### src/rtl/mcu_seq_pkg.sv
// Shared encodings for the mcu_seq control sequencer: states, opcodes,
// ALU selectors, PSR flag positions, trap causes and decode helpers.
`timescale 1ns/1ps
package mcu_seq_pkg;

    typedef enum logic [2:0] {
        MCU_STATE_RESET   = 3'd0,
        MCU_STATE_FETCH   = 3'd1,
        MCU_STATE_IWAIT   = 3'd2,
        MCU_STATE_DECODE  = 3'd3,
        MCU_STATE_DWAIT   = 3'd4,
        MCU_STATE_EXECUTE = 3'd5,
        MCU_STATE_STALL   = 3'd6,
        MCU_STATE_HALT    = 3'd7
    } mcu_state_e;

    localparam logic [4:0] MCU_ADD    = 5'd0;
    localparam logic [4:0] MCU_ADDC   = 5'd1;
    localparam logic [4:0] MCU_SUB    = 5'd2;
    localparam logic [4:0] MCU_SUBC   = 5'd3;
    localparam logic [4:0] MCU_NAND   = 5'd4;
    localparam logic [4:0] MCU_NOR    = 5'd5;
    localparam logic [4:0] MCU_XOR    = 5'd6;
    localparam logic [4:0] MCU_XNOR   = 5'd7;
    localparam logic [4:0] MCU_ADDI   = 5'd8;
    localparam logic [4:0] MCU_ADDCI  = 5'd9;
    localparam logic [4:0] MCU_SUBI   = 5'd10;
    localparam logic [4:0] MCU_SUBCI  = 5'd11;
    localparam logic [4:0] MCU_NANDI  = 5'd12;
    localparam logic [4:0] MCU_NORI   = 5'd13;
    localparam logic [4:0] MCU_XORI   = 5'd14;
    localparam logic [4:0] MCU_XNORI  = 5'd15;
    localparam logic [4:0] MCU_LOAD   = 5'd16;
    localparam logic [4:0] MCU_LOADI  = 5'd17;
    localparam logic [4:0] MCU_STORE  = 5'd18;
    localparam logic [4:0] MCU_STOREI = 5'd19;
    localparam logic [4:0] MCU_JUMP   = 5'd20;
    localparam logic [4:0] MCU_JZ     = 5'd21;
    localparam logic [4:0] MCU_JC     = 5'd22;
    localparam logic [4:0] MCU_JN     = 5'd23;
    localparam logic [4:0] MCU_HALT   = 5'd24;

    localparam logic [2:0] ALU_ADD  = 3'd0;
    localparam logic [2:0] ALU_ADDC = 3'd1;
    localparam logic [2:0] ALU_SUB  = 3'd2;
    localparam logic [2:0] ALU_SUBC = 3'd3;
    localparam logic [2:0] ALU_NAND = 3'd4;
    localparam logic [2:0] ALU_NOR  = 3'd5;
    localparam logic [2:0] ALU_XOR  = 3'd6;
    localparam logic [2:0] ALU_XNOR = 3'd7;

    localparam int APSR_ZERO  = 0;
    localparam int APSR_CARRY = 1;
    localparam int APSR_NEG   = 2;

    localparam logic [1:0] TRAP_NONE    = 2'd0;
    localparam logic [1:0] TRAP_ILLEGAL = 2'd1;
    localparam logic [1:0] TRAP_IMEM    = 2'd2;
    localparam logic [1:0] TRAP_DMEM    = 2'd3;

    typedef enum logic [2:0] {
        OPC_ALU, OPC_LOAD, OPC_STORE, OPC_JUMP, OPC_JCOND, OPC_HALT, OPC_ILLEGAL
    } op_class_e;

    function automatic op_class_e op_class(input logic [4:0] op);
        case (op)
            MCU_ADD, MCU_ADDC, MCU_SUB, MCU_SUBC, MCU_NAND, MCU_NOR, MCU_XOR, MCU_XNOR,
            MCU_ADDI, MCU_ADDCI, MCU_SUBI, MCU_SUBCI, MCU_NANDI, MCU_NORI, MCU_XORI,
            MCU_XNORI:                      return OPC_ALU;
            MCU_LOAD, MCU_LOADI:            return OPC_LOAD;
            MCU_STORE, MCU_STOREI:          return OPC_STORE;
            MCU_JUMP:                       return OPC_JUMP;
            MCU_JZ, MCU_JC, MCU_JN:         return OPC_JCOND;
            MCU_HALT:                       return OPC_HALT;
            default:                        return OPC_ILLEGAL;
        endcase
    endfunction

    function automatic logic [2:0] alu_sel(input logic [4:0] op);
        case (op)
            MCU_ADD,  MCU_ADDI:  return ALU_ADD;
            MCU_ADDC, MCU_ADDCI: return ALU_ADDC;
            MCU_SUB,  MCU_SUBI:  return ALU_SUB;
            MCU_SUBC, MCU_SUBCI: return ALU_SUBC;
            MCU_NAND, MCU_NANDI: return ALU_NAND;
            MCU_NOR,  MCU_NORI:  return ALU_NOR;
            MCU_XOR,  MCU_XORI:  return ALU_XOR;
            default:             return ALU_XNOR;
        endcase
    endfunction

    function automatic logic jump_taken(input logic [4:0] op, input logic [2:0] psr);
        case (op)
            MCU_JZ:  return psr[APSR_ZERO];
            MCU_JC:  return psr[APSR_CARRY];
            MCU_JN:  return psr[APSR_NEG];
            default: return 1'b0;
        endcase
    endfunction

endpackage

### src/rtl/mcu_seq_wait_timer.sv
// Saturating memory wait-state counter; o_expired flags the cycle on which
// one more wait would bring the count up to WAIT_MAX.
`timescale 1ns/1ps
module mcu_wait_timer #(
    parameter int WAIT_MAX = 15
) (
    input  logic clk,
    input  logic rst,
    input  logic i_clr,
    input  logic i_en,
    output logic o_expired
);
    localparam int CNT_W = $clog2(WAIT_MAX + 1);

    logic [CNT_W-1:0] r_count;

    always_ff @(posedge clk) begin
        if (rst || i_clr) begin
            r_count <= '0;
        end else if (i_en && (r_count != CNT_W'(WAIT_MAX))) begin
            r_count <= r_count + CNT_W'(1);
        end
    end

    assign o_expired = (r_count >= CNT_W'(WAIT_MAX - 1));

endmodule

### src/rtl/mcu_seq.sv
// Multi-cycle control sequencer for the accumulator core: fetch/decode/execute
// with memory wait states, bus timeout, HALT, illegal-opcode trap and stall.
`timescale 1ns/1ps
module mcu_seq
    import mcu_seq_pkg::*;
#(
    parameter int INST_WIDTH  = 5,
    parameter int ALUOP_WIDTH = 3,
    parameter int WAIT_MAX    = 15
) (
    input  logic                   clk,
    input  logic                   rst,
    input  logic [INST_WIDTH-1:0]  opcode,
    input  logic [2:0]             psr,
    input  logic                   imem_ready,
    input  logic                   dmem_ready,
    input  logic                   stall_req,
    output logic                   imem_update,
    output logic                   dmem_update,
    output logic                   dmem_write,
    output logic                   opcode_update,
    output logic                   psr_update,
    output logic                   res_update,
    output logic [ALUOP_WIDTH-1:0] alu_operation,
    output logic                   pc_count,
    output logic                   pc_load,
    output logic                   halted,
    output logic [1:0]             trap
);
    mcu_state_e r_state;
    logic [1:0] r_trap;
    logic [4:0] w_op;
    op_class_e  w_class;
    logic       w_wait;
    logic       w_ready;
    logic       w_expired;

    assign w_op    = 5'(opcode);
    assign w_class = op_class(w_op);
    assign w_wait  = (r_state == MCU_STATE_IWAIT) || (r_state == MCU_STATE_DWAIT);
    assign w_ready = (r_state == MCU_STATE_IWAIT) ? imem_ready : dmem_ready;

    mcu_wait_timer #(.WAIT_MAX(WAIT_MAX)) u_wait_timer (
        .clk       (clk),
        .rst       (rst),
        .i_clr     (!w_wait),
        .i_en      (!w_ready),
        .o_expired (w_expired)
    );

    always_ff @(posedge clk) begin
        if (rst) begin
            r_state <= MCU_STATE_RESET;
            r_trap  <= TRAP_NONE;
        end else begin
            case (r_state)
                MCU_STATE_RESET: r_state <= MCU_STATE_FETCH;
                MCU_STATE_FETCH: r_state <= MCU_STATE_IWAIT;
                MCU_STATE_IWAIT: begin
                    // ready takes priority over a timeout on the same cycle
                    if (imem_ready) begin
                        r_state <= MCU_STATE_DECODE;
                    end else if (w_expired) begin
                        r_state <= MCU_STATE_HALT;
                        r_trap  <= TRAP_IMEM;
                    end
                end
                MCU_STATE_DECODE: begin
                    case (w_class)
                        OPC_LOAD, OPC_STORE: r_state <= MCU_STATE_DWAIT;
                        OPC_HALT:            r_state <= MCU_STATE_HALT;
                        OPC_ILLEGAL: begin
                            r_state <= MCU_STATE_HALT;
                            r_trap  <= TRAP_ILLEGAL;
                        end
                        default:             r_state <= MCU_STATE_EXECUTE;
                    endcase
                end
                MCU_STATE_DWAIT: begin
                    if (dmem_ready) begin
                        r_state <= MCU_STATE_EXECUTE;
                    end else if (w_expired) begin
                        r_state <= MCU_STATE_HALT;
                        r_trap  <= TRAP_DMEM;
                    end
                end
                MCU_STATE_EXECUTE, MCU_STATE_STALL:
                    r_state <= stall_req ? MCU_STATE_STALL : MCU_STATE_FETCH;
                MCU_STATE_HALT:  r_state <= MCU_STATE_HALT;
                default:         r_state <= MCU_STATE_RESET;
            endcase
        end
    end

    always_comb begin
        imem_update   = 1'b0;
        dmem_update   = 1'b0;
        dmem_write    = 1'b0;
        opcode_update = 1'b0;
        psr_update    = 1'b0;
        res_update    = 1'b0;
        alu_operation = '0;
        pc_count      = 1'b0;
        pc_load       = 1'b0;
        halted        = 1'b0;
        case (r_state)
            MCU_STATE_RESET: begin
                opcode_update = 1'b1;
                pc_count      = 1'b1;
            end
            MCU_STATE_FETCH: imem_update = 1'b1;
            MCU_STATE_DECODE: begin
                case (w_class)
                    OPC_ALU: begin
                        alu_operation = ALUOP_WIDTH'(alu_sel(w_op));
                        psr_update    = 1'b1;
                        res_update    = 1'b1;
                    end
                    OPC_LOAD: begin
                        res_update  = 1'b1;
                        dmem_update = 1'b1;
                    end
                    OPC_STORE: begin
                        dmem_write  = 1'b1;
                        dmem_update = 1'b1;
                    end
                    OPC_JUMP:  pc_load = 1'b1;
                    OPC_JCOND: pc_load = jump_taken(w_op, psr);
                    default: ;
                endcase
                pc_count = !pc_load;
            end
            MCU_STATE_DWAIT: begin
                res_update = dmem_ready && (w_class == OPC_LOAD);
                dmem_write = dmem_ready && (w_class == OPC_STORE);
            end
            MCU_STATE_EXECUTE, MCU_STATE_STALL: begin
                opcode_update = !stall_req;
                pc_count      = !stall_req;
            end
            MCU_STATE_HALT: halted = 1'b1;
            default: ;
        endcase
    end

    assign trap = r_trap;

endmodule

### config.mk
export PLATFORM = ihp-sg13g2
export DESIGN_NAME = mcu_seq
export DESIGN_NICKNAME = d
export VERILOG_FILES = /design/src/rtl/mcu_seq_pkg.sv /design/src/rtl/mcu_seq_wait_timer.sv /design/src/rtl/mcu_seq.sv
export SDC_FILE = /design/constraint.sdc
export NUM_CORES = 1
export LEC_CHECK = 0
export ABC_AREA = 0
export BUFFER_PORTS_ARGS = -buffer_cell sg13g2_buf_2
export CAP_MARGIN = 15
export CORE_AREA = 20 20 83 86
export DETAILED_ROUTE_END_ITERATION = 6
export DIE_AREA = 0 0 103 106
export SYNTH_ARGS = -nofsm -noshare
export SYNTH_HDL_FRONTEND = slang
export SYNTH_SLANG_ARGS = --single-unit
export TNS_END_PERCENT = 20
### constraint.sdc
create_clock -name clk -period 1.1 [get_ports clk]
set_input_delay 0.055 -clock clk [delete_from_list [all_inputs] [get_ports clk]]
set_output_delay 0.055 -clock clk [all_outputs]
set_load 0.05 [all_outputs]
Word level (Yosys, flattened, before mapping)

Memories as Yosys holds them, arrays and structs flattened.
Index checks and enable logic that the tools add are counted.
Widths: inputs -> output; s select.

Add/subtract/negate cells: 1
$lt $le $gt $ge: 1
Eq/ne operators: 22
Mux-type cells: 32
Reductions and logical operators: 17

Operators with widths:

| operator            | number |
|---|---|
| $eq 3x3->1 const B  | 7 |
| $mux 3              | 7 |
| $pmux 3 s7          | 1 |
| $eq 5x5->1 const B  | 3 |
| $eq 3x2->1 const B  | 4 |
| $mux 1              | 11 |
| $mux 2              | 5 |
| $pmux 1 s2          | 4 |
| $reduce_or 2->1     | 4 |
| $eq 3x1->1 const B  | 2 |
| $logic_not 3->1     | 2 |
| $ne 2x1->1 const B  | 3 |
| $pmux 1 s3          | 2 |
| $pmux 2 s3          | 1 |
| $reduce_and 6->1    | 1 |
| $add 4x1->4 const B | 1 |
| $ge 4x4->1 const B  | 1 |
| $logic_not 1->1     | 4 |
| $ne 2x2->1 const B  | 2 |
| $ne 4x4->1 const B  | 1 |
| $pmux 2 s2          | 1 |
| $logic_and 1x1->1   | 3 |
| $reduce_bool 3->1   | 1 |
| $logic_or 1x1->1    | 2 |

Register bits after elaboration: 9
ROM bits: 144
Input port bits: 13
Output and inout port bits: 14
Word-level logic and storage cells: 78
Memories: 2

Memories:

| name            | words | bits a word | rd ports | clocked after Yosys merged registers in | write ports | RTL line          | text |
|---|---|---|---|---|---|---|---|
| (no name shown) | 32    | 3           | 1        | 0                                       | 0           | mcu_seq_pkg.sv:66 | `case (op)` |
| (no name shown) | 16    | 3           | 1        | 0                                       | 0           | mcu_seq_pkg.sv:80 | `case (op)` |

Logic depth before layout (Yosys ltp)

Gate-level depths: netlist of the first run.

Depth in word-level cells: 6
Depth in mapped cells: 6
Mapped depth without buffers: 5

Hierarchy

Synthesis of the first run repeated with hierarchy kept, for this count alone.

Cells, all modules: 116
Area total of the unflattened synthesis: 1471.3 um^2

By module, submodules not included:

| module         | instances | cells an instance | area an instance (um^2) | seq. area each (um^2) |
|---|---|---|---|---|
| mcu_seq        | 1         | 95                | 1099.3                  | 244.9 |
| mcu_wait_timer | 1         | 21                | 372.0                   | 196.0 |

Least setup slack after synthesis of the first run

Ideal clock, no wire load.

Path type: register to output
From: reg r_state[0]
To: out alu_operation[2]
Arrival time: 1.214 ns
Required time: 1.045 ns
Path slack: -0.169 ns
Cell stages (with the launch flop): 5
Buffers on the path: 1
Cells stage by stage: dfrbpq_1 > buf_1 > nand2_1 > nor2_1 > and2_1

Cells in the longest elaborated chain, start to end: 2

RTL lines:

| item                   | RTL line       | text |
|---|---|---|
| from (decl)            | mcu_seq.sv:30  | `mcu_state_e r_state;` |
| from (signal assigned) | mcu_seq.sv:88  | `r_state <= stall_req ? MCU_STATE_STALL : MCU_STATE_FETCH;` |
| $eq 3x2->1             | mcu_seq.sv:106 | `case (r_state)` |
| $mux 3                 | mcu_seq.sv:106 |  |
| to (decl)              | mcu_seq.sv:24  | `output logic [ALUOP_WIDTH-1:0] alu_operation,` |

Every way passes these cells.

Worst setup path in the final report of the first run

From: reg r_state[2]
To: out alu_operation[0]

The elaborated chain is that of the path after synthesis.

==> metrics.txt, run 1 <==
register-to-register setup slack 0.03 ns; post-route minimum period 1.07 ns; FP Rows 16; max-slew violation count 0; CP Class reg -> out; RSZ-0062 raised after global routing yes; Max clock buf depth 2; CTS clk-pin slew, worst paths 0.06 ns; DRT iter0 DRCs 91; Worst-Skew Late Latency 0.16 ns; Routed Antenna Nets 0; worst reg2reg path startpoint r_state[2]; Tot GR Track Use 4.17%; share of cells above drive strength 1 31.8%; TritonCTS clock tree built; Mean Syn Cell Area 12.7 um^2; Reg2Reg Capture Point u_wait_timer.r_count[1]; Initial Utilization 35.6%; remaining global-route overflow 0; sw power 224 uW; hold_ws 0.0544 ns; clock skew after layout 0.00109 ns; post-synthesis sequential area ratio 32.8%; area delta synth->final 42.8%; combinational share of power 29.7%; Num CTS Buffers 3; status finished clean; pwr/cell area 441 mW/mm^2; r2r worst-path depth 7; clock tree sinks 9; Core ar. 0.00377 mm^2; # Max-Cap Violations 0; leak pwr 0.125 uW; nets 168; chip width 103 um; routed via count 888; top cell type's share of synthesized area 32.8%; Slew @ Worst Pin 0.214 ns; WL final 3430 um; HP Class in -> reg; Setup crit start kind flip-flop; Antenna diodes 0; detailed placer's ending HPWL 2620 um; Hold Path End r_state[2]; Critical Path AT 1.02 ns; endpoints failing hold 0; first-pass GRT wire length 4980 um; cell type with the highest aggregate area in the netlist dfrbpq_1; pin count of the biggest net entering global routing 9; max-fanout violation count 0; CTS root buf buf_2; Final period util 97.7%; maximum VDD drop 3.58 mV; GPL Wtd Cong 0.540; mapped cell area 0.00134 mm^2; PortBufs 26; min-delay src rst; top cells by count, synth nor2_1 (13), a21oi_1 (9), dfrbpq_1 (9), inv_1 (9), nor3_1 (8); synthesis-stage register bit count 9; Final setup viols 0; Yosys warnings 1; switch share 26.5%; post-route DRC violation count 0; die span in y 106 um; synth unique cells 25; Top FF cell, synth dfrbpq_1; worst-path fanout max 5; Hold Path Depth 2; DIE AREA 0.0109 mm^2; initial antenna violation count 0; Pre-antenna DRT Iters 4; max_slew headroom 91.5%; WL/cell 22.3 um; via/cell ratio 5.77; Post-Syn Instances 106; final worst slack 0.0256 ns; count leader, synth nor2_1; Pint 622 uW; tap cells 0; Seq pwr share 55.2%; Worst setup EP type primary output; clock power share 15.1%; vias in the first global route 833; worst slack, placed -0.00330 ns; CP required 1.04 ns; I/O Pins 27; H-tree levels 1; Post-CTS Hold Buffers 0; synth top area cells dfrbpq_1 (33%), nor2_1 (7.0%), a21oi_1 (6.1%); FMAX 931 MHz
-- how the worst max path moves through the flow --
stage | startpoint | end | slack, ns | cells past startpoint
2_1_floorplan | r_state[2] | pc_count | 0.001 | 6
3_3_place_gp | r_state[2] | u_wait_timer.r_count[2] | 0.05 | 5
3_5_place_dp | r_state[2] | u_wait_timer.r_count[2] | -0.003 | 6
4_1_cts | r_state[1] | res_update | -0.01 | 6
5_1_grt | r_state[2] | u_wait_timer.r_count[2] | -0.05 | 5
6_report | r_state[2] | alu_operation[0] | 0.03 | 6
-- cells in the final DEF (no fill, tap or decap) --
cell type,instances
tiehi,9
buf_16,1
and3_1,2
inv_1,8
nand3b_1,3
nand2b_2,2
dfrbpq_2,3
o21ai_1,7
xnor2_1,1
a221oi_1,3
inv_2,1
nor2_2,3
nor2b_1,2
buf_2,27
buf_8,6
or2_1,2
nand3_1,7
nor2_1,10
a22oi_1,1
inv_4,1
a21oi_2,1
and2_1,5
nand2_2,1
or3_1,2
nor2b_2,1
nand2b_1,1
nand2_1,6
nor4_1,2
a21o_1,2
dfrbpq_1,6
nor3_1,8
buf_1,8
nor4_2,1
mux2_1,2
a21oi_1,8
buf_4,1
-- layout make-up --
cell class                 instances  area, um^2
inverter                           9        56.2
tie                                9        65.3
fill                             239        1850
timing repair buffer              40         477
sequential                         9         446
clock buffer                       3        27.2
multi-input combinational         83         842
clock inverter                     1        5.44
-- stage by stage --
stage | TNS, ns | power, uW | area, um^2 | util, % | cells
finish | 0 | 846 | 1920 | 50.9 | 154
global route | -0.171 | 884 | 1920 | 50.9 | 154
CTS | -0.0184 | 809 | 1740 | 46.1 | 148
detailed placement | -0.00330 | 672 | 1660 | 43.9 | 144
global placement | 0 | 670 | 1660 | 43.9 | 144
floorplan | 0 | 607 | 1410 | - | 114
-- state kept, by name, summed over array words and instances (netlist names) --
| name | flops |
|---|---|
| u_wait_timer.r_count | 4 |
| trap | 2 |
| r_state | 3 |
-- critical path, cell delays in order, from the launching register on --
cell      delay (ns)
dfrbpq_2        0.21
buf_8           0.09
nor2b_2         0.09
nand2_2         0.08
buf_8           0.09
nor3_1          0.11
buf_2           0.19
-- cell families (layout without fill, tap and decap cells) --
kind of cell              Yosys count  count (layout)  share of synthesized area [%]
DFF                                 9               9                           32.8
other                               1               9                          0.540
muxes                               2               2                           2.70
xor gates and xnor gates            1               1                           1.08
and+or+nand+nor                    58              58                           39.1
buffers and inverters              13              53                           7.02
AOI/OAI and AO/OA                  22              22                           16.7
-- what timing repair did --
item,4_1_cts,5_1_grt
setup buffers,0,6
pin swaps,1,5
endpoints found under the setup margin,11,15
gates resized for setup,13,20
-- power groups by stage --
| stage | combinational [uW] | clock (uW) | sequential [uW] |
|---|---|---|---|
| detailed placement | 200 | 0 | 472 |
| floorplan | 139 | 0 | 468 |
| finish | 252 | 128 | 467 |
| CTS | 210 | 133 | 467 |
| global placement | 198 | 0 | 471 |
| global route | 271 | 146 | 466 |
-- routing by layer --
metal	vias to the layer above	global-route usage (%)	wire length (um)
Metal2	409	11.5	1920
Metal3	19	5.99	1410
Metal5	-	0	0
Metal4	0	0	94
Metal1	460	-	-
No activity file was read; power rests on OpenSTA's default activity.
==> run 2: changes to the inputs <==
GPL_TIMING_DRIVEN = 0   (was not set)
RECOVER_POWER = 50   (was not set)
==> metrics.txt, run 2 (synthesis gave the netlist of run 1 again) <==
Antenna diodes 0 (unchanged); max reg flops 4 (unchanged); Critical Path AT 1.11 ns (+0.09 ns); H-tree levels 1 (unchanged); Routed Antenna Nets 0 (unchanged); TritonCTS clock tree built; GPL Wtd Cong 0.537 (-0.39%); Pre-antenna DRT Iters 4 (unchanged); chip width 103 um (unchanged); Hold Path End r_state[2]; Worst setup EP type flip-flop; maximum VDD drop 3.64 mV (+1.7%); post-route minimum period 1.09 ns (+0.0181 ns); TNS Setup 0 ns (unchanged); DRT iter0 DRCs 89 (-2.2%); Initial Utilization 35.6% (unchanged); clock tree sinks 9 (unchanged); Final setup viols 0 (unchanged); pin count of the biggest net entering global routing 9 (unchanged); post-route DRC violation count 0 (unchanged); Post-CTS Hold Buffers 0 (unchanged); pwr/cell area 423 mW/mm^2 (-4.0%); CTS clk-pin slew, worst paths 0.06 ns (about the same); Hold Path Depth 2 (unchanged); Slew @ Worst Pin 0.220 ns (+0.00605 ns); via/cell ratio 5.63 (-2.4%); worst reg2reg path startpoint r_state[2]; endpoints failing hold 0 (unchanged); most frequent cells in the layout buf_2 (20), buf_1 (18), inv_1 (10), nor2_1 (10), tiehi (9); worst-path fanout max 6 (+1); worst slack, placed -0.142 ns (-0.139 ns); WL final 3360 um (-2.1%); register-to-register setup slack 0.007 ns (-0.02 ns); I/O Pins 27 (unchanged); r2r worst-path depth 6 (-1); max_slew headroom 91.2% (-0.24 points); CP required 1.12 ns (+0.08 ns); Setup crit start kind flip-flop; RSZ-0062 raised after global routing yes; FMAX 915 MHz (-1.7%); max-fanout violation count 0 (unchanged); Top reg by flops u_wait_timer.r_count; Core ar. 0.00377 mm^2 (unchanged); leak pwr 0.121 uW (-3.2%); HP Class in -> reg; Reg2Reg Capture Point u_wait_timer.r_count[2]; remaining global-route overflow 0 (unchanged); Worst-Skew Late Latency 0.16 ns (about the same); final worst slack 0.00746 ns (-0.0181 ns); nets 176 (+4.8%); fill count 235 (-1.7%); FP Rows 16 (unchanged); DIE AREA 0.0109 mm^2 (unchanged); status finished clean; tap cells 0 (unchanged); routed via count 912 (+2.7%); max-slew violation count 0 (unchanged); detailed placer's ending HPWL 2550 um (-2.7%); min-delay src rst; PortBufs 26 (unchanged); CTS root buf buf_2; Max clock buf depth 2 (unchanged); Final period util 99.3% (+1.6 points); # Max-Cap Violations 0 (unchanged); area delta synth->final 49.7%; initial antenna violation count 0 (unchanged); commonest non-fill, non-tap cell in the layout buf_2; WL/cell 20.7 um (-6.9%); Tot GR Track Use 4.15% (-0.019 points); Num CTS Buffers 3 (unchanged); share of cells above drive strength 1 27.8% (-4.0 points); die span in y 106 um (unchanged); vias in the first global route 850 (+2.0%); clock skew after layout 0.00494 ns (+0.00384 ns); first-pass GRT wire length 5040 um (+1.2%); CP Class reg -> reg
## run 2: through the flow
step	hold slack (ns)	util [%]	cell area (um^2)	cells	total power, uW
6_report	0.0569	53.3	2010	162	852
5_1_grt	0.0589	53.3	2010	162	892
4_1_cts	0.0549	47.5	1790	150	817
3_5_place_dp	0.229	44.1	1660	143	673
3_3_place_gp	0.225	43.5	1640	140	667
2_1_floorplan	0.108	-	1410	114	607
## run 2: per-layer routing
layer   vias to the layer above  global-route usage (%)  routed length, um  part of all wire, %
Metal5                        -                       0                  0                    0
Metal3                       33                    5.96               1460                   43
Metal2                      402                    11.5               1740                   52
Metal1                      477                       -                  -                    -
Metal4                        0                       0                161                  4.8
## run 2: where the power goes
part	internal (uW)	total [uW]	switching (uW)
Sequential	457	467	9.71
Combinational	115	259	143
Clock	56.8	126	69.3
Total	629	852	222
## run 2: layout make-up
class	count	area (um^2)	area share, %
plain buffers	4	63.5	3.16
clock buffers	3	27.2	1.35
clock inverters	1	5.44	0.271
inverters	9	49.0	2.43
multi-input cells	83	842	41.8
flip-flops and latches	9	446	22.2
tie cells	9	65.3	3.25
repair buffers	44	513	25.5
## run 2: critical path, cell delays in order (launching register included)
cell	delay, ns
dfrbpq_2	0.23
nand2b_2	0.14
o21ai_1	0.14
nand3_1	0.11
buf_4	0.10
or2_1	0.11
a221oi_1	0.12
## run 2: how the worst max path moves through the flow
stage | startpoint | end | cells past startpoint
3_3_place_gp | r_state[2] | u_wait_timer.r_count[2] | 5
4_1_cts | r_state[1] | alu_operation[1] | 5
6_report | r_state[2] | u_wait_timer.r_count[2] | 6
5_1_grt | r_state[1] | res_update | 7
2_1_floorplan | r_state[2] | pc_count | 6
3_5_place_dp | r_state[1] | trap[0] | 7
## run 2: repair_timing
item                       4_1_cts  5_1_grt
setup endpoints to repair       12       14
gates resized for setup         17       18
setup buffers                    3       12
pin swaps                        4        8
==> run 3: changes to the inputs <==
ABC_AREA = 1   (was 0)
==> metrics.txt, run 3 <==
Final setup viols 0 (unchanged); via/cell ratio 5.04 (-10%); DRT iter0 DRCs 36 (-60%); register-to-register setup slack 0.04 ns (+0.03 ns); CP required 1.04 ns (-0.08 ns); Reg2Reg Capture Point u_wait_timer.r_count[2]; Mean Syn Cell Area 10.9 um^2 (-14%); Max clock buf depth 2 (unchanged); status finished clean; worst reg2reg path startpoint r_state[0]; leak pwr 0.117 uW (-3.2%); synth top area cells dfrbpq_1 (31%), nor2_1 (12%), inv_1 (8.7%); post-route minimum period 1.06 ns (-0.0301 ns); Top FF cell, synth dfrbpq_1; Yosys warnings 1 (unchanged); worst-path fanout max 6 (unchanged); final worst slack 0.0376 ns (+0.0301 ns); Metal3 wire length 1310 um (-10%); area of placed instances 0.00176 mm^2 (+5.7%); TritonCTS clock tree built; post-synthesis sequential area ratio 30.6% (-2.2 points); GPL Wtd Cong 0.490 (-8.8%); Post-CTS Hold Buffers 0 (unchanged); pwr/cell area 406 mW/mm^2 (-4.0%); commonest non-fill, non-tap cell in the layout inv_1; Pre-antenna DRT Iters 4 (unchanged); Num CTS Buffers 3 (unchanged); endpoints failing hold 0 (unchanged); TNS Setup 0 ns (unchanged); placed cell count 166 (+16%); initial antenna violation count 0 (unchanged); maximum VDD drop 4.51 mV (+24%); max reg flops 4 (unchanged); Final period util 96.6% (-2.7 points); Critical Path AT 1.01 ns (-0.10 ns); WL final 3240 um (-3.6%); post-route DRC violation count 0 (unchanged); cell type with the highest aggregate area in the netlist dfrbpq_1; WL Metal2 1900 um (+9.6%); worst setup path startpoint r_state[1]; Worst-Skew Late Latency 0.16 ns (about the same); fin cells 180 (+11%); chip width 103 um (unchanged); pin count of the biggest net entering global routing 7 (-2); PortBufs 26 (unchanged); CTS root buf buf_2; Worst setup EP type primary output; Post-Syn Instances 132 (+25%); Antenna diodes 0 (unchanged); RSZ-0062 raised after global routing yes; Tot GR Track Use 4.30% (+0.14 points); top sig layer Metal4; DIE AREA 0.0109 mm^2 (unchanged); detailed placer's ending HPWL 2680 um (+5.3%); FMAX 941 MHz (+2.8%); top cells by count, synth inv_1 (23), nor2_1 (23), nand2_1 (17); vias in the first global route 914 (+7.5%); tap cells 0 (unchanged); H-tree levels 1 (unchanged); r2r worst-path depth 9 (+3); CTS clk-pin slew, worst paths 0.06 ns (about the same); max_slew headroom 90.1% (-1.1 points); area delta synth->final 36.1%; nets 194 (+10%); mapped cell area 0.00144 mm^2 (+7.3%); top cell type's share of synthesized area 30.6% (-2.2 points); clock skew after layout 0.00920 ns (+0.00426 ns); HP Class in -> reg; Setup crit start kind flip-flop; routed via count 908 (-0.44%); die span in y 106 um (unchanged); CP Class reg -> out; FP Rows 16 (unchanged); remaining global-route overflow 0 (unchanged); Routed Antenna Nets 0 (unchanged); max-fanout violation count 0 (unchanged); synthesis-stage register bit count 9 (unchanged); Slew @ Worst Pin 0.248 ns (+0.0279 ns); synth unique cells 22 (-12%); most frequent cells in the layout inv_1 (22), buf_2 (19), nor2_1 (17), nand2_1 (17), buf_1 (13); WL/cell 18.0 um (-13%); I/O Pins 27 (unchanged); Top reg by flops u_wait_timer.r_count; Core ar. 0.00377 mm^2 (unchanged); Worst setup endpoint res_update; max-slew violation count 0 (unchanged); final instance area 0.00196 mm^2 (-2.4%); Initial Utilization 38.2% (+2.6 points); share of cells above drive strength 1 27.8% (unchanged); first-pass GRT wire length 5210 um (+3.4%); worst slack, placed -0.0289 ns (+0.113 ns); # Max-Cap Violations 0 (unchanged); clock tree sinks 9 (unchanged); hold_ws 0.0515 ns (-0.00536 ns); Metal4 WL 23 um (-86%)
[run 3: cells by family after synthesis]
family	count (synthesis)	share of synthesized area [%]
XOR/XNOR	2	2.01
AND/OR/NAND/NOR	76	44.5
other	1	0.503
flip-flops	9	30.6
buffers and inverters	25	9.94
AO/OA/AOI/OAI	19	12.5
[run 3: cell type report]
type | instances | area, um^2
fillers | 260 | 1810
inverters | 25 | 151
clock buffers | 3 | 27.2
clock inverters | 1 | 5.44
multi-input cells | 97 | 891
repair buffers | 36 | 377
tie cells | 9 | 65.3
flip-flops and latches | 9 | 446
[run 3: worst max-delay path, cell delays in order (launching register included)]
cell and delay [ns]:
dfrbpq_2 0.23, nand2_2 0.08, nor2_2 0.11, buf_1 0.09
o21ai_1 0.08, o21ai_1 0.10, buf_4 0.15
[run 3: worst min-delay path by stage]
| stage | startpoint | end | depth (start not counted) |
|---|---|---|---|
| 2_1_floorplan | rst | r_state[0] | 1 |
| 3_3_place_gp | rst | r_state[0] | 2 |
| 3_5_place_dp | rst | r_state[0] | 2 |
| 4_1_cts | rst | r_state[0] | 2 |
| 5_1_grt | rst | r_state[0] | 2 |
| 6_report | rst | r_state[0] | 2 |
[run 3: power by group]
group | total, uW | internal (uW) | switching [uW]
sequential | 470 | 459 | 11.2
clock | 131 | 57.0 | 73.6
combinational | 197 | 66.5 | 130
total | 798 | 583 | 215
[run 3: what timing repair did]
item,in CTS,in global routing
setup endpoints to repair,10,11
pin swaps,2,5
setup buffers,5,5
resized for setup,6,14
[run 3: metal layers]
metal / vias to the layer above / global-route usage (%)
Metal5: - / 0
Metal4: 0 / 0
Metal1: 511 / -
Metal3: 8 / 6.52
Metal2: 389 / 11.4
[run 3: metrics by stage]
stage               power (uW)  utilization, %
floorplan                  603               -
global placement           660            46.6
detailed placement         662            46.6
CTS                        799            49.1
global route               837            52.0
finish                     798            52.0
